--- config.mk ---
export PLATFORM = asap7
export DESIGN_NAME = mem_stage
export DESIGN_NICKNAME = d
export VERILOG_FILES = /design/src/rtl/mem_stage_pkg.sv /design/src/rtl/mem_stage.sv
export SDC_FILE = /design/constraint.sdc
export NUM_CORES = 1
export LEC_CHECK = 0
export BUFFER_PORTS_ARGS = -buffer_cell BUFx3_ASAP7_75t_R
export CAP_MARGIN = 5
export CORE_MARGIN = 1.5
export CORE_UTILIZATION = 40
export CORNER = TC
export CTS_CLUSTER_DIAMETER = 50
export DETAILED_ROUTE_END_ITERATION = 10
export HOLD_SLACK_MARGIN = 3.0
export PLACE_DENSITY_LB_ADDON = 0.12
export RECOVER_POWER = 50
export SLEW_MARGIN = 20
export SYNTH_ARGS = -nofsm -noshare
export SYNTH_HDL_FRONTEND = slang
export SYNTH_SLANG_ARGS = --single-unit
export TNS_END_PERCENT = 30
--- constraint.sdc ---
# times in ps, capacitances in fF
create_clock -name clk -period 330 [get_ports clk]
set_input_delay 33 -clock clk [delete_from_list [all_inputs] [get_ports clk]]
set_output_delay 33 -clock clk [all_outputs]
set_load 10 [all_outputs]
--- src/rtl/mem_stage_pkg.sv ---
// rtl/mem_stage_pkg.sv - shared state encoding, ALU op codes and timeout default for the memory stage
package mem_stage_pkg;

    typedef enum logic [1:0] {
        ST_IDLE   = 2'd0,
        ST_ACCESS = 2'd1,
        ST_DONE   = 2'd2
    } state_e;

    typedef enum logic [3:0] {
        ALU_ADD  = 4'd0,
        ALU_SUB  = 4'd1,
        ALU_AND  = 4'd2,
        ALU_OR   = 4'd3,
        ALU_XOR  = 4'd4,
        ALU_NOR  = 4'd5,
        ALU_SLT  = 4'd6,
        ALU_SLTU = 4'd7,
        ALU_SLL  = 4'd8,
        ALU_SRL  = 4'd9,
        ALU_SRA  = 4'd10,
        ALU_LUI  = 4'd11
    } alu_op_e;

    localparam int ACK_TIMEOUT_DEFAULT = 255;

    // Word accesses only: the two low address bits must be zero.
    function automatic logic is_aligned(input logic [1:0] addr_lo);
        return addr_lo == 2'b00;
    endfunction

endpackage

--- src/rtl/mem_stage.sv ---
// rtl/mem_stage.sv - MEM pipeline stage: data-memory request/ack FSM with timeout and write-back bundle
module mem_stage
    import mem_stage_pkg::*;
#(
    parameter int ACK_TIMEOUT = ACK_TIMEOUT_DEFAULT
) (
    input  logic        clk,
    input  logic        rst,
    input  logic        in_valid,
    output logic        in_ready,
    input  logic [31:0] alu_result,
    input  logic [31:0] store_data,
    input  logic        mem_read,
    input  logic        mem_write,
    input  logic        reg_write,
    input  logic [4:0]  rd,
    output logic        dm_req,
    output logic        dm_we,
    output logic [31:0] dm_addr,
    output logic [31:0] dm_wdata,
    input  logic        dm_ack,
    input  logic [31:0] dm_rdata,
    output logic        wb_valid,
    output logic        wb_reg_write,
    output logic [4:0]  wb_rd,
    output logic [31:0] wb_data,
    output logic        exc_align,
    output logic        exc_bus
);

    // Counter holds 0..ACK_TIMEOUT-1 and stops at the last value, so it never wraps.
    localparam int               CNT_W    = (ACK_TIMEOUT < 2) ? 1 : $clog2(ACK_TIMEOUT + 1);
    localparam logic [CNT_W-1:0] CNT_LAST = CNT_W'(ACK_TIMEOUT - 1);

    state_e           state;
    logic [CNT_W-1:0] count;
    logic             is_load;
    logic             pend_reg_write;
    logic             timed_out;
    logic [31:0]      rdata_q;
    logic             is_mem;

    assign is_mem   = mem_read | mem_write;
    assign in_ready = (state == ST_IDLE);

    // Request/timeout FSM with all outputs registered; wb_valid and exceptions are single-cycle pulses.
    always_ff @(posedge clk) begin
        if (rst) begin
            state          <= ST_IDLE;
            count          <= '0;
            is_load        <= 1'b0;
            pend_reg_write <= 1'b0;
            timed_out      <= 1'b0;
            rdata_q        <= '0;
            dm_req         <= 1'b0;
            dm_we          <= 1'b0;
            dm_addr        <= '0;
            dm_wdata       <= '0;
            wb_valid       <= 1'b0;
            wb_reg_write   <= 1'b0;
            wb_rd          <= '0;
            wb_data        <= '0;
            exc_align      <= 1'b0;
            exc_bus        <= 1'b0;
        end else begin
            wb_valid  <= 1'b0;
            exc_align <= 1'b0;
            exc_bus   <= 1'b0;
            case (state)
                ST_IDLE: begin
                    if (in_valid) begin
                        wb_rd <= rd;
                        if (!is_mem) begin
                            wb_valid     <= 1'b1;
                            wb_reg_write <= reg_write;
                            wb_data      <= alu_result;
                        end else if (!is_aligned(alu_result[1:0])) begin
                            wb_valid     <= 1'b1;
                            exc_align    <= 1'b1;
                            wb_reg_write <= 1'b0;
                            wb_data      <= alu_result;
                        end else begin
                            state          <= ST_ACCESS;
                            dm_req         <= 1'b1;
                            dm_we          <= mem_write;
                            dm_addr        <= alu_result;
                            dm_wdata       <= store_data;
                            count          <= '0;
                            // Read+write together is a store.
                            is_load        <= mem_read & ~mem_write;
                            pend_reg_write <= reg_write;
                            timed_out      <= 1'b0;
                            rdata_q        <= '0;
                        end
                    end
                end
                ST_ACCESS: begin
                    if (dm_ack) begin
                        dm_req <= 1'b0;
                        dm_we  <= 1'b0;
                        if (is_load) begin
                            rdata_q <= dm_rdata;
                        end
                        state <= ST_DONE;
                    end else if (count == CNT_LAST) begin
                        dm_req    <= 1'b0;
                        dm_we     <= 1'b0;
                        timed_out <= 1'b1;
                        state     <= ST_DONE;
                    end else begin
                        count <= count + CNT_W'(1);
                    end
                end
                ST_DONE: begin
                    wb_valid     <= 1'b1;
                    exc_bus      <= timed_out;
                    wb_reg_write <= is_load & pend_reg_write & ~timed_out;
                    wb_data      <= is_load ? rdata_q : dm_addr;
                    state        <= ST_IDLE;
                end
                default: begin
                    state <= ST_IDLE;
                end
            endcase
        end
    end

endmodule

Word-level counts from Yosys, hierarchy flattened
Cells that the tools add are included.
- add/sub/neg operators: 1
- equality and inequality tests: 13
- muxes and demuxes: 47
- bitwise operators: 10
- reductions and logical operators: 14
- operators by type and width (cell ; count):
    two-way mux 32 bit ; 9
    case mux 32 bit (2 select lines) ; 2
    two-way mux 8 bit ; 5
    two-way mux 1 bit ; 19
    AND reduction 6 bit ; 3
    case mux 8 bit (2 select lines) ; 1
    inequality test 2 bit (second input constant) ; 6
    two-way mux 2 bit ; 5
    case mux 1 bit (2 select lines) ; 5
    adder 8 x 1 -> 8 bit (second input constant) ; 1
    == test 8 bit (second input constant) ; 1
    AND reduction 4 bit ; 2
    inequality test 3 bit (second input constant) ; 2
    inverter 1 bit ; 6
    AND reduction 5 bit ; 1
    zero test 2 bit ; 2
    inequality test 2 x 1 -> 1 bit (second input constant) ; 2
    case mux 2 bit (2 select lines) ; 1
    nonzero test 2 bit ; 2
    OR reduction 4 bit ; 1
    AND 1 bit ; 3
    AND reduction 3 bit ; 1
    == test 2 x 1 -> 1 bit (second input constant) ; 1
    == test 2 bit (second input constant) ; 1
    other kinds (3) ; 3
- flip-flop bits (word level): 152
- input bits: 108
- output and inout bits: 108

Depth between registers and ports, before layout
- word-level depth: 5
- gate-level depth with buffers: 9

Worst setup path before layout
OpenSTA, ideal clock, no wires.
- path kind: register to register
- start: register state[1]
- end: register dm_addr[10]
- setup time: 20.5 ps
- arrival time: 272.4 ps
- slack: 37.1 ps
- stages on the path, launching flop included: 7
- period minus slack after synthesis: 292.9 ps
- cell sequence: DFFHQNx1 -> BUFx3 -> AND2x2 -> AND4x1 -> BUFx3 -> BUFx2 -> OA211x2
- longest elaborated chain between the ends: 2
- ends and longest elaborated chain (element ; line ; source):
    from (decl) ; mem_stage.sv:35 ; state_e state;
    from (signal assigned) ; mem_stage.sv:49 ; state <= ST_IDLE;
    from (signal assigned) ; mem_stage.sv:83 ; state <= ST_ACCESS;
    from (signal assigned) ; mem_stage.sv:104 ; state <= ST_DONE;
    zero test 2 bit ; n/a ;
    net in_ready ; mem_stage.sv:10 ; output logic in_ready,
    AND reduction 4 bit (no source line) ; n/a ;
    to (signal assigned) ; mem_stage.sv:86 ; dm_addr <= alu_result;
    to (decl) ; mem_stage.sv:19 ; output logic [31:0] dm_addr,
The timed path passes the listed nets, and every way through them passes these cells.
A chain may end at the register's enable or synchronous reset.

Worst setup path in the final report
- start: register state[1]
- end: register wb_data[1]
- longest elaborated chain between the ends: 3
- ends and longest elaborated chain (element ; line ; source):
    zero test 2 bit or == test 2 bit (tied branches) ; mem_stage.sv:69 ; case (state)
    inequality test 3 bit (no source line), or another cell as far along ; n/a ;
    AND reduction 3 bit (no source line) ; n/a ;
    to (signal assigned) ; mem_stage.sv:76 ; wb_data <= alu_result;
    to (signal assigned) ; mem_stage.sv:81 ; wb_data <= alu_result;
    to (signal assigned) ; mem_stage.sv:118 ; wb_data <= is_load ? rdata_q : dm_addr;
    to (decl) ; mem_stage.sv:26 ; output logic [31:0] wb_data,
Several ways; a longest one is shown, not always the timed one.

==> impl_metrics.py <==
metrics = {
    "synthesis": {
        "synth_xor_area_share_pct": 0.1574,
        "syn_nets": 919,
        "synth-seq-cells": 152,
        "syn_area_um2": 101.9,
        "synth_adder_area_share_pct": 0,
        "synth_simple_gate_area_share_pct": 21.63,
        "synth_area_leader_cell": "DFFHQNx1",
        "synth.top_cells.by_area": "DFFHQNx1, OA211x2, NAND2x1, OR2x2, INVx1",
        "synth_compound_area_share_pct": 23.52,
        "synthDistinctLibCells": 27,
        "postSynthCellCount": 811,
        "synth_warnings": 1,
        "avgSynthCellArea_um2": 0.1256,
        "synth_comb_area_leader": "compound AO/OA/AOI/OAI gates",
        "yosysSeqAreaShare_pct": 43.51,
        "synth_top_area_share_pct": 43.51,
    },
    "worst_setup_path": {
        "critPathMaxStageDelay_ps": 82,
        "path_class": "reg2reg",
        "crit_arrival_ps": 391,
        "crit_path_start_kind": "flop",
        "endpoint_kind": "flop",
        "rr_startpoint": "state[1]$_SDFFE_PP0P_",
        "ff2ff_setup_slack_ps": 15,
        "setup.worst_path.start": "state[1]$_SDFFE_PP0P_",
        "reg2reg_depth": 7,
        "slowest_stage": "DFFHQNx1",
        "cp_max_fo": 25,
        "crit_chain": "NAND3x2 -> BUFx2 -> AO21x1 -> AND2x2 -> BUFx3 -> OR3x1 -> OA211x2",
        "crit_required_ps": 406,
    },
    "sta": {
        "tightest_slew_ps": 138.0,
        "fmax_ghz": 3.176,
        "fin_crit_sh_pct": 95.40,
        "skew_ps": 6.155,
        "period_minus_slack_ps": 314.8,
        "slew_violations": 0,
        "final_hold_viol_count": 0,
        "hold_slack_ps": 6.328,
        "slew_headroom_pct": 56.89,
        "finalSetupViolations": 0,
        "tns_ps": 0,
        "timing.final.ws_setup_ps": 15.18,
        "rsz0062_at_grt": "no",
    },
    "flow_run": {
        "cap_violations": 0,
    },
    "detailed_routing": {
        "drtIter0Drc": 204,
        "drc_errors": 0,
        "wl_per_cell_um": 2.032,
        "first_pass_iters": 4,
        "ant_nets": 0,
        "vias_per_cell": 6.521,
        "vias": 8282,
        "wirelength_um": 2581,
    },
    "global_routing": {
        "grt_pass1_vias": 7756,
        "overflow": 0,
        "grt_max_degree": 66,
        "grt_pass1_wl_um": 4001,
        "grt_use_total_pct": 8.493,
    },
    "cts": {
        "htree_levels": 4,
        "cts_resized": 0,
        "cts_tree": "done",
        "hold_buffers": 139,
        "path_clk_slew_ps": 15,
        "cts_buffer_depth": 2,
        "clkSinkCount": 152,
        "clockRootBuffer": "BUFx4",
        "clk_latency_ps": 85,
        "postCtsSetupRepairBufs": 0,
        "cts_made_buffers": 17,
    },
    "power": {
        "swShare_pct": 28.93,
        "switchingPower_mw": 0.4035,
        "clkPwrFrac_pct": 36.9,
        "combPwrFrac_pct": 20.6,
        "p_leak_nw": 133.8,
        "seqPwrFrac_pct": 42.5,
        "power.internal_mw": 0.9914,
        "power_mw": 1.395,
        "ir_drop_uv": 4631,
        "p_per_area_nw_per_um2": 10370,
    },
    "cells_and_area": {
        "layout_common_cells": "BUFx2, DFFHQNx1, OA211x2",
        "nets": 1249,
        "mostFrequentLayoutCell": "BUFx2",
        "multi_input_area_um2": 46.15,
        "nFillCells": 1410,
        "utilization_pct": 53.95,
        "final-seq-area_um2": 44.32,
        "drive_above_1_share_pct": 57.97,
        "area_delta_synth_final_pct": 32.10,
        "antenna_cells": 0,
    },
    "placement": {
        "gp_congestion": 0.5242,
        "hpwl_um": 1770,
        "dp_slack_ps": 28.06,
        "port_buffers": 215,
    },
    "worst_hold_path": {
        "min_path_cells": 4,
        "holdCritPathClass": "in2reg",
        "holdCritStartpoint": "dm_rdata[3]",
    },
    "floorplan": {
        "dieArea_um2": 359.4,
        "dieWidth_um": 18.96,
        "rows": 58,
        "start_util_pct": 40.84,
        "core_um2": 249.5,
        "io_pins": 216,
        "fp.dieH_um": 18.96,
    },
    "outcome": {
        "status": "completed",
    },
}
synth_stat cells (all sizes together):
cell and number:
AND3 9, AO32 1, AOI21 3, AND4 33, OR5 1, XOR2 1
OA211 136, AND5 1, AND2 14, OR2 66, OA21 37, NAND2 71
NAND3 1, NOR2 34, BUF 68, DFFHQN 152, AOI211 1, OAI21 3
OR4 4, AO21 38, OR3 8, INV 129
area by class of cell:
type | count | share of cell area (%)
inverter | 129 | 4.225
sequential | 152 | 32.94
clock inverter | 8 | 0.5092
clock buffer | 24 | 3.413
timing repair buffer | 379 | 22.11
tap | 116 | 2.514
multi-input combinational | 462 | 34.29
registers in the layout, summed over array words and instances (netlist names), 2 cells and up:
register,flops
rdata_q,32
wb_data,32
wb_rd,5
state,2
dm_wdata,32
count,8
dm_addr,32
layer usage:
layer / GRT usage, % / wire, µm
M2: 19.00 / 1041
M7: 0 / 0
M3: 16.36 / 1185
M5: 2.910 / 122
M6: 0 / 0
M4: 3.353 / 231
stage by stage:
step                      std cells  instance area (µm²)
final                          1270                134.6
after global routing           1270                134.6
after CTS                      1264                135.8
after detailed placement       1093                120.4
after global placement         1093                120.4
after floorplan                 811                101.9
worst max-delay path, delay by kind of cell (launching register included):
family | cells | cell delay [ps]
AOI/OAI and AO/OA | 2 | 66
buffers and inverters | 2 | 79
DFF | 1 | 82
and+or+nand+nor | 3 | 76
power by group through the flow:
stage	clock network (mW)	logic (mW)	registers, mW
2_1_floorplan	0	0.193	0.609
5_1_grt	0.541	0.299	0.593
3_5_place_dp	0	0.269	0.610
3_3_place_gp	0	0.269	0.611
4_1_cts	0.521	0.298	0.593
6_report	0.515	0.287	0.593
kinds of logic after synthesis:
group | count (synthesis)
and+or+nand+nor | 242
buffers and inverters | 197
DFF | 152
AOI/OAI and AO/OA | 219
xor gates and xnor gates | 1
path summary, 6_finish.rpt:
kind                             endpoint
setup / recovery  wb_data[1]$_SDFFE_PP0P_
hold / removal    rdata_q[3]$_SDFFE_PP0P_
setup reg to reg  wb_data[1]$_SDFFE_PP0P_
hold reg to reg        exc_bus$_SDFF_PP0_
Power figures use the tool's default switching activity.
